===== src/rtl/mdu_pkg.sv =====
// Shared types and constants for the iterative multiply/divide unit.
package mdu_pkg;
    localparam int MDU_WIDTH = 32;
    localparam logic [MDU_WIDTH-1:0] DIV0_LO = '1;

    // Code 7 is reserved and treated like NOP.
    typedef enum logic [2:0] {
        NOP   = 3'd0,
        MULT  = 3'd1,
        MULTU = 3'd2,
        DIV   = 3'd3,
        DIVU  = 3'd4,
        MTHI  = 3'd5,
        MTLO  = 3'd6
    } mdu_op_e;

    typedef enum logic [1:0] {
        IDLE,
        CALC,
        FIX
    } mdu_state_e;
endpackage


===== src/rtl/mdu_if.sv =====
// Request/result bundle between the operand-mux stage and the MDU.
interface mdu_if #(parameter int WIDTH = mdu_pkg::MDU_WIDTH) ();
    import mdu_pkg::*;

    logic             start;
    mdu_op_e          op;
    logic [WIDTH-1:0] a;
    logic [WIDTH-1:0] b;
    logic             busy;
    logic             done;
    logic [WIDTH-1:0] hi;
    logic [WIDTH-1:0] lo;

    modport master (output start, op, a, b, input busy, done, hi, lo);
    modport slave  (input start, op, a, b, output busy, done, hi, lo);
endinterface


===== src/rtl/mdu_abs_neg.sv =====
// Conditional two's-complement negate; used for operand magnitudes and result sign fix.
module mdu_abs_neg #(
    parameter int W = 32
) (
    input  logic [W-1:0] x,
    input  logic         neg,
    output logic [W-1:0] y
);
    assign y = neg ? -x : x;
endmodule


===== src/rtl/mult_div_unit.sv =====
// Iterative MIPS MULT/MULTU/DIV/DIVU unit with HI/LO registers and one-cycle MTHI/MTLO.
// Optional MDU_ABORT_EN adds an abort input that cancels an in-flight operation.
module mult_div_unit
    import mdu_pkg::*;
#(
    parameter int WIDTH = MDU_WIDTH,
    parameter int ITERS = WIDTH
) (
    input logic   clk,
    input logic   rst_n,
`ifdef MDU_ABORT_EN
    input logic   abort,
`endif
    mdu_if.slave  bus
);
    localparam int CW = $clog2(ITERS + 1);

    mdu_state_e         state;
    logic [2*WIDTH-1:0] acc;
    logic [WIDTH-1:0]   opb;
    logic [CW-1:0]      cnt;
    logic               is_div, neg_q, neg_r;
    logic               busy_r, done_r;
    logic [WIDTH-1:0]   hi_r, lo_r;

    logic req_md, div_op, sgn_op, div0, sa, sb, fix;
    assign req_md = bus.start && (state == IDLE) && (bus.op inside {MULT, MULTU, DIV, DIVU});
    assign div_op = bus.op inside {DIV, DIVU};
    assign sgn_op = bus.op inside {MULT, DIV};
    assign div0   = div_op && (bus.b == '0);
    // Divide by zero keeps the raw dividend: the restoring loop then yields all-ones / a.
    assign sa     = sgn_op && !div0 && bus.a[WIDTH-1];
    assign sb     = sgn_op && bus.b[WIDTH-1];
    assign fix    = (state == FIX);

    // Multiply step: conditional add into the upper half, then shift right.
    logic [WIDTH-1:0] addend;
    logic [WIDTH:0]   psum;
    assign addend = acc[0] ? opb : '0;
    assign psum   = {1'b0, acc[2*WIDTH-1:WIDTH]} + {1'b0, addend};

    // Divide step: {rem, next dividend bit} minus divisor; keep it if no borrow.
    logic [WIDTH:0]   rsh;
    logic [WIDTH+1:0] trial;
    assign rsh   = acc[2*WIDTH-1:WIDTH-1];
    assign trial = {1'b0, rsh} - {2'b00, opb};

    logic [2*WIDTH-1:0] acc_nxt;
    always_comb begin
        acc_nxt = {psum, acc[WIDTH-1:1]};
        if (is_div)
            acc_nxt = trial[WIDTH+1] ? {rsh[WIDTH-1:0], acc[WIDTH-2:0], 1'b0}
                                     : {trial[WIDTH-1:0], acc[WIDTH-2:0], 1'b1};
    end

    logic [2*WIDTH-1:0] n0_x, n0_y;
    logic [WIDTH-1:0]   n1_x, n1_y;
    logic               n0_neg, n1_neg;
    assign n0_x   = fix ? (is_div ? {{WIDTH{1'b0}}, acc[WIDTH-1:0]} : acc)
                        : {{WIDTH{1'b0}}, bus.a};
    assign n0_neg = fix ? neg_q : sa;
    assign n1_x   = fix ? acc[2*WIDTH-1:WIDTH] : bus.b;
    assign n1_neg = fix ? neg_r : sb;

    mdu_abs_neg #(.W(2*WIDTH)) u_neg0 (.x(n0_x), .neg(n0_neg), .y(n0_y));
    mdu_abs_neg #(.W(WIDTH))   u_neg1 (.x(n1_x), .neg(n1_neg), .y(n1_y));

    always_ff @(posedge clk or negedge rst_n) begin
        if (!rst_n) begin
            state  <= IDLE;
            acc    <= '0;
            opb    <= '0;
            cnt    <= '0;
            is_div <= 1'b0;
            neg_q  <= 1'b0;
            neg_r  <= 1'b0;
            busy_r <= 1'b0;
            done_r <= 1'b0;
            hi_r   <= '0;
            lo_r   <= '0;
        end else begin
            done_r <= 1'b0;
`ifdef MDU_ABORT_EN
            if (abort && busy_r) begin
                state  <= IDLE;
                busy_r <= 1'b0;
            end else
`endif
            case (state)
                IDLE: begin
                    if (req_md) begin
                        acc    <= {{WIDTH{1'b0}}, n0_y[WIDTH-1:0]};
                        opb    <= n1_y;
                        cnt    <= '0;
                        is_div <= div_op;
                        neg_q  <= sa ^ sb;
                        neg_r  <= div_op & sa;
                        busy_r <= 1'b1;
                        state  <= CALC;
                    end else if (bus.start && bus.op == MTHI) begin
                        hi_r <= bus.a;
                    end else if (bus.start && bus.op == MTLO) begin
                        lo_r <= bus.a;
                    end
                end
                CALC: begin
                    acc <= acc_nxt;
                    cnt <= cnt + CW'(1);
                    if (cnt == CW'(ITERS - 1))
                        state <= FIX;
                end
                FIX: begin
                    if (is_div) begin
                        lo_r <= n0_y[WIDTH-1:0];
                        hi_r <= n1_y;
                    end else begin
                        {hi_r, lo_r} <= n0_y;
                    end
                    done_r <= 1'b1;
                    busy_r <= 1'b0;
                    state  <= IDLE;
                end
                default: state <= IDLE;
            endcase
        end
    end

    assign bus.busy = busy_r;
    assign bus.done = done_r;
    assign bus.hi   = hi_r;
    assign bus.lo   = lo_r;
endmodule


===== src/flat_wrapper.sv =====
// flat-port wrapper written by rule: the top's interface ports become plain ports
module mult_div_unit_flat import mdu_pkg::*;
#(
    parameter int WIDTH = MDU_WIDTH,
    parameter int ITERS = WIDTH
)
  (clk, rst_n, bus_start, bus_op, bus_a, bus_b, bus_busy, bus_done, bus_hi, bus_lo);
  mdu_if #(.WIDTH(WIDTH)) bus_i ();
  input logic clk;
  input logic rst_n;
  input wire logic [$bits(bus_i.start)-1:0] bus_start;
  input wire logic [$bits(bus_i.op)-1:0] bus_op;
  input wire logic [$bits(bus_i.a)-1:0] bus_a;
  input wire logic [$bits(bus_i.b)-1:0] bus_b;
  output wire logic [$bits(bus_i.busy)-1:0] bus_busy;
  output wire logic [$bits(bus_i.done)-1:0] bus_done;
  output wire logic [$bits(bus_i.hi)-1:0] bus_hi;
  output wire logic [$bits(bus_i.lo)-1:0] bus_lo;
  assign bus_i.start = bus_start;
  assign bus_i.op = bus_op;
  assign bus_i.a = bus_a;
  assign bus_i.b = bus_b;
  assign bus_busy = bus_i.busy;
  assign bus_done = bus_i.done;
  assign bus_hi = bus_i.hi;
  assign bus_lo = bus_i.lo;
  mult_div_unit #(.WIDTH(WIDTH), .ITERS(ITERS)) u_core (.clk(clk), .rst_n(rst_n), .bus(bus_i));
endmodule

===== config.mk =====
export PLATFORM = ihp-sg13g2
export DESIGN_NAME = mult_div_unit_flat
export DESIGN_NICKNAME = d
export VERILOG_FILES = /design/src/rtl/mdu_pkg.sv /design/src/rtl/mdu_if.sv /design/src/rtl/mdu_abs_neg.sv /design/src/rtl/mult_div_unit.sv /design/src/flat_wrapper.sv
export SDC_FILE = /design/constraint.sdc
export NUM_CORES = 1
export LEC_CHECK = 0
export BUFFER_PORTS_ARGS = -buffer_cell sg13g2_buf_2
export CAP_MARGIN = 30
export CORE_UTILIZATION = 55
export DETAILED_ROUTE_END_ITERATION = 8
export GPL_TIMING_DRIVEN = 0
export PLACE_DENSITY = 0.74
export SLEW_MARGIN = 20
export SYNTH_ARGS = -nofsm -noshare
export SYNTH_HDL_FRONTEND = slang
export SYNTH_SLANG_ARGS = --single-unit

===== constraint.sdc =====
create_clock -name clk -period 6.9 [get_ports clk]
set_clock_uncertainty 0.05 [all_clocks]
set_input_delay 0.345 -clock clk [delete_from_list [all_inputs] [get_ports clk]]
set_output_delay 0.345 -clock clk [all_outputs]
set_load 0.03 [all_outputs]

* Yosys cells after proc, flatten, opt, wreduce, memory -nomap -nowiden
Cells that the tools add are included.
** Cells by class
- Add/sub/neg operators :: 5
- Eq/ne operators :: 15
- Multiplexer cells :: 28
- Bitwise operators :: 2
- Reduce and logical (&&, ||, !) cells :: 22
** Operators by type and width (number)
- 64-bit 2-to-1 mux :: 6
- 32-bit 2-to-1 mux :: 9
- 32-bit case mux with 2 select lines :: 2
- 64-bit case mux with 2 select lines :: 1
- 64-bit negation :: 1
- 33-bit by 32-bit subtractor with 34-bit output :: 1
- 32-bit by 32-bit adder with 33-bit output :: 1
- 32-bit zero test :: 1
- 32-bit negation :: 1
- 6-bit case mux with 2 select lines :: 1
- 3-bit == test, second input constant :: 3
- 1-bit logical AND :: 8
- 2-bit != test, second input constant :: 4
- 2-bit AND reduction :: 4
- 2-bit nonzero test :: 4
- 6-bit by 1-bit adder with 6-bit output, second input constant :: 1
- 3-bit by 2-bit == test with 1-bit output, second input constant :: 2
- 6-bit by 5-bit == test with 1-bit output, second input constant :: 1
- 6-bit 2-to-1 mux :: 1
- 1-bit 2-to-1 mux :: 4
- 2-bit 2-to-1 mux :: 2
- 2-bit by 1-bit != test with 1-bit output, second input constant :: 2
- 2-bit case mux with 2 select lines :: 1
- 4-bit AND reduction :: 1
- 10 further kinds :: 10
** Word-level totals
- Flip-flop bits (word level) :: 173
- Input port bits :: 70
- Word-level logic and storage cells :: 83

* Longest topological paths before layout
Gate-level depths: netlist of run 1.
- Word-level depth :: 10
- Depth in mapped cells :: 20
- Mapped depth without buffers :: 13

* By module
From an unflattened synthesis of run 1, not the netlist that was laid out.
** Second synthesis, totals
- Cells, all modules :: 2322
- Area, all modules :: 30246.7 um2
** Modules (own cells, without submodules)
- mult_div_unit :: times used 1, cells each 1935, area each 26211.5 um2, sequential area each 8475.1 um2
- mdu_abs_neg at u_core.u_neg0 :: times used 1, cells each 291, area each 2970.2 um2, sequential area each 0.0 um2
- mdu_abs_neg at u_core.u_neg1 :: times used 1, cells each 96, area each 1065.1 um2, sequential area each 0.0 um2

* Worst setup path before layout of run 1
Ideal clock, no wire load.
- Kind :: reg2reg
- Start point :: register u_core.state[0]
- End point :: register u_core.hi_r[21], in the netlist u_core.bus.hi[21]
- Library setup time :: 0.128 ns
- Arrival :: 2.224 ns
- Required time :: 6.722 ns
- Setup slack :: 4.498 ns
- Cell stages (with the launch flop) :: 20
- Buffers on the path :: 6
- Period minus slack after synthesis :: 2.402 ns
- Path through :: dfrbpq_1 -> buf_8 -> nand2b_1 -> buf_8 -> inv_4 -> buf_16 -> mux2_2 -> nor4_2 -> nand4_1 -> buf_4 -> nor3_2 -> nor2b_2 -> buf_8 -> nand3_1 -> buf_4 -> nor4_2 -> a21oi_1 -> mux2_1 -> xnor2_1 -> o21ai_1
** Between the ends
- Word-level cells in the longest chain between the ends :: 6
** RTL lines
- from (decl) :: RTL line mult_div_unit.sv:18 : mdu_state_e state;
- from (signal assigned) :: RTL line mult_div_unit.sv:70 : state <= IDLE;
- from (signal assigned) :: RTL line mult_div_unit.sv:99 : state <= CALC;
- from (signal assigned) :: RTL line mult_div_unit.sv:110 : state <= FIX;
- 2-bit == test :: RTL line mult_div_unit.sv:34, mult_div_unit.sv:89
- 64-bit 2-to-1 mux or 32-bit 2-to-1 mux (tied branches) :: RTL line mult_div_unit.sv:59, mult_div_unit.sv:62
- 64-bit negation or 32-bit negation (tied branches) :: RTL line mdu_abs_neg.sv:9 : assign y = neg ? -x : x;
- 64-bit 2-to-1 mux or 32-bit 2-to-1 mux (tied branches) :: RTL line mdu_abs_neg.sv:9
- 32-bit 2-to-1 mux :: RTL line mult_div_unit.sv:113 : if (is_div) begin
- 32-bit case mux with 2 select lines :: RTL line mult_div_unit.sv:89 : case (state)
- to (signal assigned) :: RTL line mult_div_unit.sv:101 : hi_r <= bus.a;
- to (signal assigned) :: RTL line mult_div_unit.sv:115 : hi_r <= n1_y;
- to (signal assigned) :: RTL line mult_div_unit.sv:117 : {hi_r, lo_r} <= n0_y;
- to (decl) :: RTL line mult_div_unit.sv:24 : logic [WIDTH-1:0] hi_r, lo_r;
Several ways; a longest one is shown, not always the timed one.
A chain may end at the register's enable or synchronous reset.

* Worst setup path after layout of run 1
- Start point :: register u_core.acc[0]
- End point :: register u_core.acc[53]
** Between the ends
- Word-level cells in the longest chain between the ends :: 4
** RTL lines
- from (decl) :: RTL line mult_div_unit.sv:19 : logic [2*WIDTH-1:0] acc;
- from (signal assigned) :: RTL line mult_div_unit.sv:92 : acc <= {{WIDTH{1'b0}}, n0_y[WIDTH-1:0]};
- from (signal assigned) :: RTL line mult_div_unit.sv:107 : acc <= acc_nxt;
- 32-bit 2-to-1 mux :: RTL line mult_div_unit.sv:39 : assign addend = acc[0] ? opb : '0;
- 32-bit by 32-bit adder with 33-bit output :: RTL line mult_div_unit.sv:40 : assign psum = {1'b0, acc[2*WIDTH-1:WIDTH]} + {1'b0, addend};
- 64-bit 2-to-1 mux :: RTL line mult_div_unit.sv:51 : if (is_div)
- 64-bit case mux with 2 select lines :: RTL line mult_div_unit.sv:89
Every way passes these cells.

==> impl_metrics.ini, run 1 <==
[synthesis]
netlist_instances = 2424
ys_ff_latch = 173
synth_area_sq_um = 30200
ys_types = 36
syn_nets = 2494
avgSynthCellArea_sq_um = 12.4
ys_seq_area_frac = 0.281
ys_warn_count = 1

[power_and_ir_drop]
power_leakage_uw = 1.40
ir_drop_mv = 6.69
p_per_area_nw_per_um2 = 202
internal-power_uw = 4020
p_comb_frac = 0.541
clkPwrFrac = 0.157
p_sw_uw = 2900
swShare = 0.419
p_seq_frac = 0.302

[layout]
fillers = 2962
antenna_cells = 0
final_cell_mix = buf_1, o21ai_1, nand2_1
multiInputGateArea_sq_um = 18900
nets = 2869
drive_gt1_frac = 0.0762
final_common_cell = buf_1
area_delta_synth_final_pct = 13.8
seqCellArea_sq_um = 8480

[clock_network]
htree_levels = 5
ctsHoldBuffers = 0
cts.path.max_buffers = 3
cts_setup_buffers = 0
cts_buffers = 49
clock_latency_ns = 0.38
clkTransAtPathRegs_ns = 0.03
cts_resized = 0
cts_sinks = 173
clock-root-buffer = buf_8
cts_tree = done

[timing]
hold_viol = 0
fin_ws_ns = 2.01
finalSetupViolCount = 0
drv_fanout = 1
min_period_over_period = 0.708
tns_ns = 0
fmax_ghz = 0.205
fin_crit_ns = 4.89
tightest_slew_ns = 0.550
rsz0062_at_grt = false
relSlewSlack = 0.781
slew_viol_final = 0

[detailed_routing]
wl_microns = 107000
num_vias = 20511
drc = 0
routed_via_density = 7.30
drt-pass1-iter-count = 5
wire_per_inst_microns = 38.1
first_iter_violations = 2236
ant_nets = 0

[critical_path]
crit_type = register to register
cp-start-kind = register
r2r_end = u_core.acc[53]
arrival_ns = 5.06
critical_path_peak_fanout = 8
rr_worst_depth = 19
r2r_slack_ns = 2.01
regToRegStartpoint = u_core.acc[0]
cp-startpoint = u_core.acc[0]
worstSetupEndpointType = register
required_ns = 7.07

[grt]
antenna_found_initial = 0
grt_pass1_wl_microns = 152000
grt_overflow = 0
grt_max_degree = 17
grt_use_total = 0.189
grt_pass1_vias = 19108

[place]
hpwl_microns = 87300
place_ws_ns = 2.26
gp_congestion = 0.587
port_buffers = 124

[die]
die_w_microns = 269
nWellTaps = 0
core_area_sq_um = 53900
die_area_sq_um = 72500
initial_utilization = 0.560
die_h_microns = 269
ios = 136
rows = 61

[min_path]
min_to = u_core.bus.hi[15]
min_path_cells = 3
hold_start = bus_a[15]
hold_class = input port to register

[job]
max-cap-violations = 0

[outcome]
violations = max-fanout violations
status = finished, violations left
-- sequential cells by signal, indices dropped and copies added, names as in the netlist --
register / cells
u_core.acc: 64
u_core.bus.busy: 1
u_core.bus.done: 1
u_core.bus.hi: 32
u_core.bus.lo: 32
u_core.cnt: 6
u_core.is_div: 1
u_core.neg_q: 1
u_core.neg_r: 1
u_core.opb: 32
u_core.state: 2
-- logic make-up after synthesis --
| family | share of synthesized area |
|---|---|
| simple gates | 0.265 |
| compound gates | 0.213 |
| buf+inv | 0.0934 |
| xor+xnor | 0.0996 |
| flops | 0.281 |
| mux | 0.0482 |
-- power groups by stage --
stage                     registers, uW  logic [uW]  clock network (uW)
after detailed placement           2100        3600                   0
after floorplan                    2200        2360                   0
final                              2090        3750                1090
after CTS                          2090        3630                1070
after global routing               2120        4020                1120
after global placement             2100        3360                   0
-- stage by stage --
| step | instances | instance area, sq um | util | power [uW] | hold WS, ns |
|---|---|---|---|---|---|
| global route | 2810 | 34300 | 0.637 | 7260 | 0.102 |
| CTS | 2810 | 34300 | 0.637 | 6790 | 0.102 |
| floorplan | 2424 | 30200 | - | 4560 | 0.215 |
| detailed placement | 2748 | 32800 | 0.608 | 5710 | 0.244 |
| global placement | 2548 | 31300 | 0.581 | 5460 | 0.224 |
| finish | 2810 | 34300 | 0.637 | 6930 | 0.132 |
-- worst max path at each step --
stage | end | cells after the start
after detailed placement | u_core.acc[53] | 19
after CTS | u_core.acc[53] | 19
final | u_core.acc[53] | 19
after floorplan | u_core.bus.hi[21] | 19
after global routing | u_core.acc[55] | 19
after global placement | u_core.acc[53] | 12
-- worst max-delay path, stage by stage (launching register included) --
cell and delay (ns):
dfrbpq_1 0.17, buf_2 0.13, buf_1 0.35, buf_1 0.24
buf_1 0.33, buf_1 0.22, buf_1 0.34, buf_2 0.22
buf_1 0.30, buf_1 0.25, buf_1 0.31, buf_1 0.27
buf_1 0.35, buf_1 0.30, buf_1 0.35, o21ai_1 0.12
a22oi_1 0.12, o21ai_1 0.08, xnor2_1 0.11, o21ai_1 0.10
-- synthesized netlist by cell type (all sizes together) --
library cell  instances  area, sq um
o21ai               329         2980
buf                 309         2420
nand2               245         1780
nor2                215         1560
dfrbpq              173         8480
a21oi               169         1530
xnor2               143         2080
nand2b               84          762
mux2                 80         1450
inv                  72          399
nor3                 70          650
a22oi                69          749
nand3                68          617
xor2                 64          929
a221oi               51          740
nor2b                49          448
or2                  47          426
and2                 41          372
a21o                 34          432
nor4                 31          370
nand4                27          294
and3                 16          203
nand3b               15          191
or3                  12          152
or4                   9          131
and4                  2         29.0
-- per-layer routing --
metal	global-route usage	up-vias	routed length, microns
Metal5	0.00661	-	1640
Metal4	0.0477	121	16800
Metal2	0.420	9447	41700
Metal3	0.299	1796	46900
Metal1	-	9147	-
-- area by class of cell --
cell class | instances | area share
plain buffers | 309 | 0.0705
flip-flops and latches | 173 | 0.247
repair buffers | 324 | 0.0751
clock buffers | 49 | 0.0438
multi-input cells | 1870 | 0.550
inverters | 72 | 0.0116
clock inverters | 13 | 0.00206
(Power assumes the default switching activity.)
==> run 2: changes to the inputs <==
- PLACE_DENSITY: 0.74 -> 0.77
- clock period: 6.9 -> 4.4 ns (I/O delays scaled with it)
==> run 2 against run 1 <==
  * The flow finishes with violations (max-fanout violations, negative setup slack)
  * Design area rose by 0.30%
  * Cell count increased by 0.18%
  * Count of clock-buffer cells in the layout unchanged
  * Utilization up 0.19 points
  * Register-to-register slack worse by 2.0 ns
  * Worst hold slack got worse by 0.086 ns
  * Global-route usage shrank 0.072 points
  * Sequential share of layout area decreased by 0.074 points
  * Critical path depth did not move
  * Non-clock buffer count is 5 higher
  * Flip-flop and latch count is the same
  * Critical path type unchanged
  * Critical endpoint is now u_core.acc[47]
  * Largest cell class unchanged
==> impl_metrics.ini, run 2 (synthesis gave the netlist of run 1 again) <==
[layout]
final_common_cell = buf_1
antenna_cells = 0
postLayoutCoreUtil = 0.639
area_delta_synth_final_pct = 14.1
largest_register = u_core.acc
nets = 2874
final_cell_mix = buf_1, o21ai_1, nand2_1
fillers = 2934
largest_reg_flops = 64
drive_gt1_frac = 0.0785

[timing]
fin_ws_ns = -0.0300
slew_viol_final = 0
finalSetupViolCount = 4
fmax_ghz = 0.226
hold_viol = 0
relSlewSlack = 0.787
fin_crit_ns = 4.43
rsz0062_at_grt = false
drv_fanout = 1
min_period_over_period = 1.01
tightest_slew_ns = 0.534

[clock_network]
htree_levels = 5
clkTransAtPathRegs_ns = 0.03
clock-root-buffer = buf_8
cts_tree = done
cts_buffers = 49
cts_setup_buffers = 0
cts.path.max_buffers = 3
clock_latency_ns = 0.39
cts_sinks = 173

[outcome]
violations = max-fanout violations, negative setup slack
status = finished, violations left

[grt]
grt_use_total = 0.189
antenna_found_initial = 0
metal4_usage = 0.0586
use_metal3 = 0.290
grt_pass1_wl_microns = 153000
grt_overflow = 0
grt_util_metal2 = 0.416
grt_pass1_vias = 19320
grt_max_degree = 17
busiest_layer = Metal2

[detailed_routing]
routed_via_density = 7.40
drc = 0
ant_nets = 0
wl_microns = 107000
num_vias = 20830
wire_per_inst_microns = 37.9
first_iter_violations = 2476
drt-pass1-iter-count = 5

[power_and_ir_drop]
p_per_area_nw_per_um2 = 315
power_leakage_uw = 1.40
ir_drop_mv = 6.18

[die]
core_area_sq_um = 53900
die_w_microns = 269
initial_utilization = 0.560
die_area_sq_um = 72500
ios = 136
rows = 61
die_h_microns = 269
nWellTaps = 0

[place]
place_ws_ns = 0.0214
hpwl_microns = 86700
gp_congestion = 0.565
port_buffers = 124

[min_path]
hold_class = input port to register

[critical_path]
cp-start-kind = register
critical_path_peak_fanout = 8
worstSetupEndpointType = register
required_ns = 4.59
arrival_ns = 4.62
crit_type = register to register

[job]
max-cap-violations = 0
-- run 2: metrics by stage --
stage               power, uW  area, sq um  hold WS [ns]  setup TNS, ns  std cells
finish                  10900        34400        0.0460        -0.0483       2815
CTS                     10600        34400       0.00589              0       2812
detailed placement       8930        32700         0.236              0       2747
global placement         8530        31300         0.222              0       2548
global route            11400        34400      0.000918              0       2815
floorplan                7150        30200         0.215              0       2424
-- run 2: cell type report --
cell class              count  area (sq um)  area share
inverters                  72           399      0.0116
repair buffers            329          2680      0.0778
multi-input cells        1870         18900       0.548
clock buffers              49          1500      0.0437
clock inverters            13          70.8     0.00206
plain buffers             309          2420      0.0702
flip-flops and latches    173          8480       0.246
-- run 2: what timing repair did --
item / CTS / global route
endpoints found under the hold margin: 3 / 4
gates cloned: 0 / 0
gates resized for setup: 1 / 6
setup endpoints to repair: 2 / 50
hold buffers: 3 / 3
-- run 2: critical path, stage by stage, from the launching register on --
cell,delay (ns)
dfrbpq_1,0.18
buf_2,0.11
buf_1,0.34
buf_1,0.20
buf_1,0.31
buf_1,0.24
buf_1,0.32
buf_2,0.23
buf_1,0.30
buf_1,0.24
buf_1,0.26
buf_1,0.26
buf_2,0.25
buf_1,0.24
buf_2,0.26
o21ai_1,0.10
a21oi_1,0.12
xor2_1,0.14
a22oi_1,0.08
o21ai_1,0.06
-- run 2: routing by layer --
metal,share of wire,wire [microns]
Metal2,0.38,41000
Metal3,0.42,45300
Metal4,0.17,18300
Metal5,0.019,2020
-- run 2: power by group --
part	total, uW	internal [uW]	switching, uW
Clock	1700	1090	606
Sequential	3290	3060	223
Combinational	5870	2160	3710
Total	10900	6320	4540
-- run 2: path summary, 6_finish.rpt --
| kind | start | to | slack (ns) | cells past startpoint |
|---|---|---|---|---|
| min in group asynchronous | rst_n | u_core.opb[23] | 0.32 | 2 |
| min | bus_a[19] | u_core.bus.lo[19] | 0.05 | 3 |
| max | u_core.acc[0] | u_core.acc[47] | -0.03 | 19 |
| max reg2reg | u_core.acc[0] | u_core.acc[47] | -0.03 | 19 |
| max in group asynchronous | rst_n | u_core.cnt[5] | 2.98 | 6 |
| min reg2reg | u_core.cnt[3] | u_core.cnt[3] | 0.25 | 2 |
==> run 3: changes to the inputs <==
==> constraint.sdc (replaced) <==
create_clock -name clk -period 4.4 [get_ports clk]
set_clock_uncertainty 0.05 [all_clocks]
set_input_delay 0.66 -clock clk [delete_from_list [all_inputs] [get_ports clk]]
set_output_delay 0.66 -clock clk [all_outputs]
set_load 0.03 [all_outputs]
==> run 3 against run 2 <==
  * The run ends with max-fanout violations unresolved
  * Worst hold slack gained 0.20 ns
  * Setup slack gained 0.030 ns
  * Non-clock buffer count shrank 6
  * Critical path type unchanged
  * Sequential share of layout area grew 0.070 points
  * Die area is the same
  * Fmax grew 0.69%
  * Count of clock-buffer cells in the layout is the same
  * First-iteration DRC count shrank 4.4%
  * Total power shrank 0.11%
  * Design area shrank 0.28%
==> impl_metrics.ini, run 3 (synthesis gave the netlist of run 1 again) <==
[outcome]
status = finished, violations left
violations = max-fanout violations

[layout]
largest_reg_flops = 64
antenna_cells = 0
final_area_sq_um = 34300
largest_register = u_core.acc
layoutNonFillerInstCount = 2809
area_delta_synth_final_pct = 13.8
nets = 2868
final_common_cell = buf_1
final_cell_mix = buf_1, o21ai_1, nand2_1
drive_gt1_frac = 0.0787
postLayoutCoreUtil = 0.637

[critical_path]
r2r_end = u_core.bus.hi[19]
r2r_slack_ns = 0.0001
regToRegStartpoint = u_core.state[0]
worstSetupEndpointType = register
critical_path_peak_fanout = 8
arrival_ns = 4.60
required_ns = 4.60
crit_type = register to register
cp-startpoint = u_core.state[0]
cp-start-kind = register
rr_worst_depth = 21

[die]
ios = 136
nWellTaps = 0
die_h_microns = 269
rows = 61
die_w_microns = 269
die_area_sq_um = 72500
core_area_sq_um = 53900
initial_utilization = 0.560

[detailed_routing]
num_vias = 20696
wl_microns = 106000
drt-pass1-iter-count = 5
drc = 0
ant_nets = 0
first_iter_violations = 2366
wire_per_inst_microns = 37.9
routed_via_density = 7.37

[grt]
grt_max_degree = 17
grt_pass1_wl_microns = 153000
grt_overflow = 0
grt_pass1_vias = 19308
antenna_found_initial = 0
grt_use_total = 0.189

[timing]
tns_ns = 0
fin_crit_ns = 4.40
tightest_slew_ns = 0.554
fmax_ghz = 0.227
relSlewSlack = 0.779
slew_viol_final = 0
hold_viol = 0
rsz0062_at_grt = false
drv_fanout = 1
finalSetupViolCount = 0
min_period_over_period = 1.00

[power_and_ir_drop]
power_leakage_uw = 1.40
ir_drop_mv = 6.17
p_per_area_nw_per_um2 = 316
total_power_uw = 10800

[min_path]
hold_start = u_core.cnt[3]
min_path_cells = 2
hold_class = register to register
min_to = u_core.cnt[3]

[clock_network]
clock-root-buffer = buf_8
htree_levels = 5
ctsHoldBuffers = 0
clkTransAtPathRegs_ns = 0.03
cts_tree = done
cts.path.max_buffers = 3
cts_buffers = 49
cts_sinks = 173
cts_setup_buffers = 0
clock_latency_ns = 0.39

[place]
port_buffers = 124
hpwl_microns = 86700
dpl_cell_area_sq_um = 32700
gp_congestion = 0.565
dp.cells = 2747

[job]
max-cap-violations = 0
run 3: cell types whose count changed in the layout (fill, tap and decap cells not counted):
cell,delta
dlygate4sd3_1,-6
run 3: through the flow:
step	hold WS, ns	setup slack [ns]
global placement	0.222	1.21
finish	0.246	0.000124
CTS	0.245	0.0335
global route	0.256	0.00206
detailed placement	0.236	0.0214
floorplan	0.215	1.78
run 3: timing repair:
item,CTS,global route
setup endpoints to repair,2,50
endpoints found under the hold margin,0,0
resized for setup,1,6
run 3: how the worst max path moves through the flow:
stage	endpoint	cells after the start	slack (ns)
2_1_floorplan	u_core.bus.hi[21]	16	1.78
3_3_place_gp	u_core.opb[15]	1	1.21
3_5_place_dp	u_core.acc[47]	19	0.02
4_1_cts	u_core.acc[43]	18	0.03
5_1_grt	u_core.bus.busy	21	0.002
6_report	u_core.bus.hi[19]	21	0.0001
run 3: worst max-delay path: stages, from the launching register on:
cell and delay, ns:
dfrbpq_1 0.19, buf_8 0.08, buf_1 0.13, nand2b_1 0.12, buf_8 0.11, buf_1 0.13
buf_1 0.28, buf_1 0.19, buf_1 0.22, buf_2 0.16, buf_1 0.21, buf_2 0.16
buf_1 0.30, buf_2 0.22, buf_1 0.28, buf_1 0.24, buf_2 0.21, buf_1 0.16
buf_1 0.24, buf_1 0.21, buf_1 0.25, o21ai_1 0.12
run 3: where the power goes:
part | switching [uW] | internal [uW] | total (uW)
Combinational | 3700 | 2160 | 5860
Clock | 598 | 1090 | 1690
Sequential | 226 | 3060 | 3290
run 3: cell type report:
class | count | area [sq um]
Clock inverter | 13 | 70.8
Clock buffer | 49 | 1500
Fill cell | 2943 | 19600
Sequential cell | 173 | 8480
Inverter | 72 | 399
Timing Repair Buffer | 323 | 2580
Multi-Input combinational cell | 1870 | 18900
Buffer | 309 | 2420
run 3: layer usage:
metal,part of all wire,up-vias,wire length [microns],track usage
Metal5,0.020,-,2130,0.00765
Metal3,0.42,1971,45200,0.290
Metal1,-,9129,-,-
Metal4,0.17,187,18200,0.0589
Metal2,0.38,9409,41000,0.416
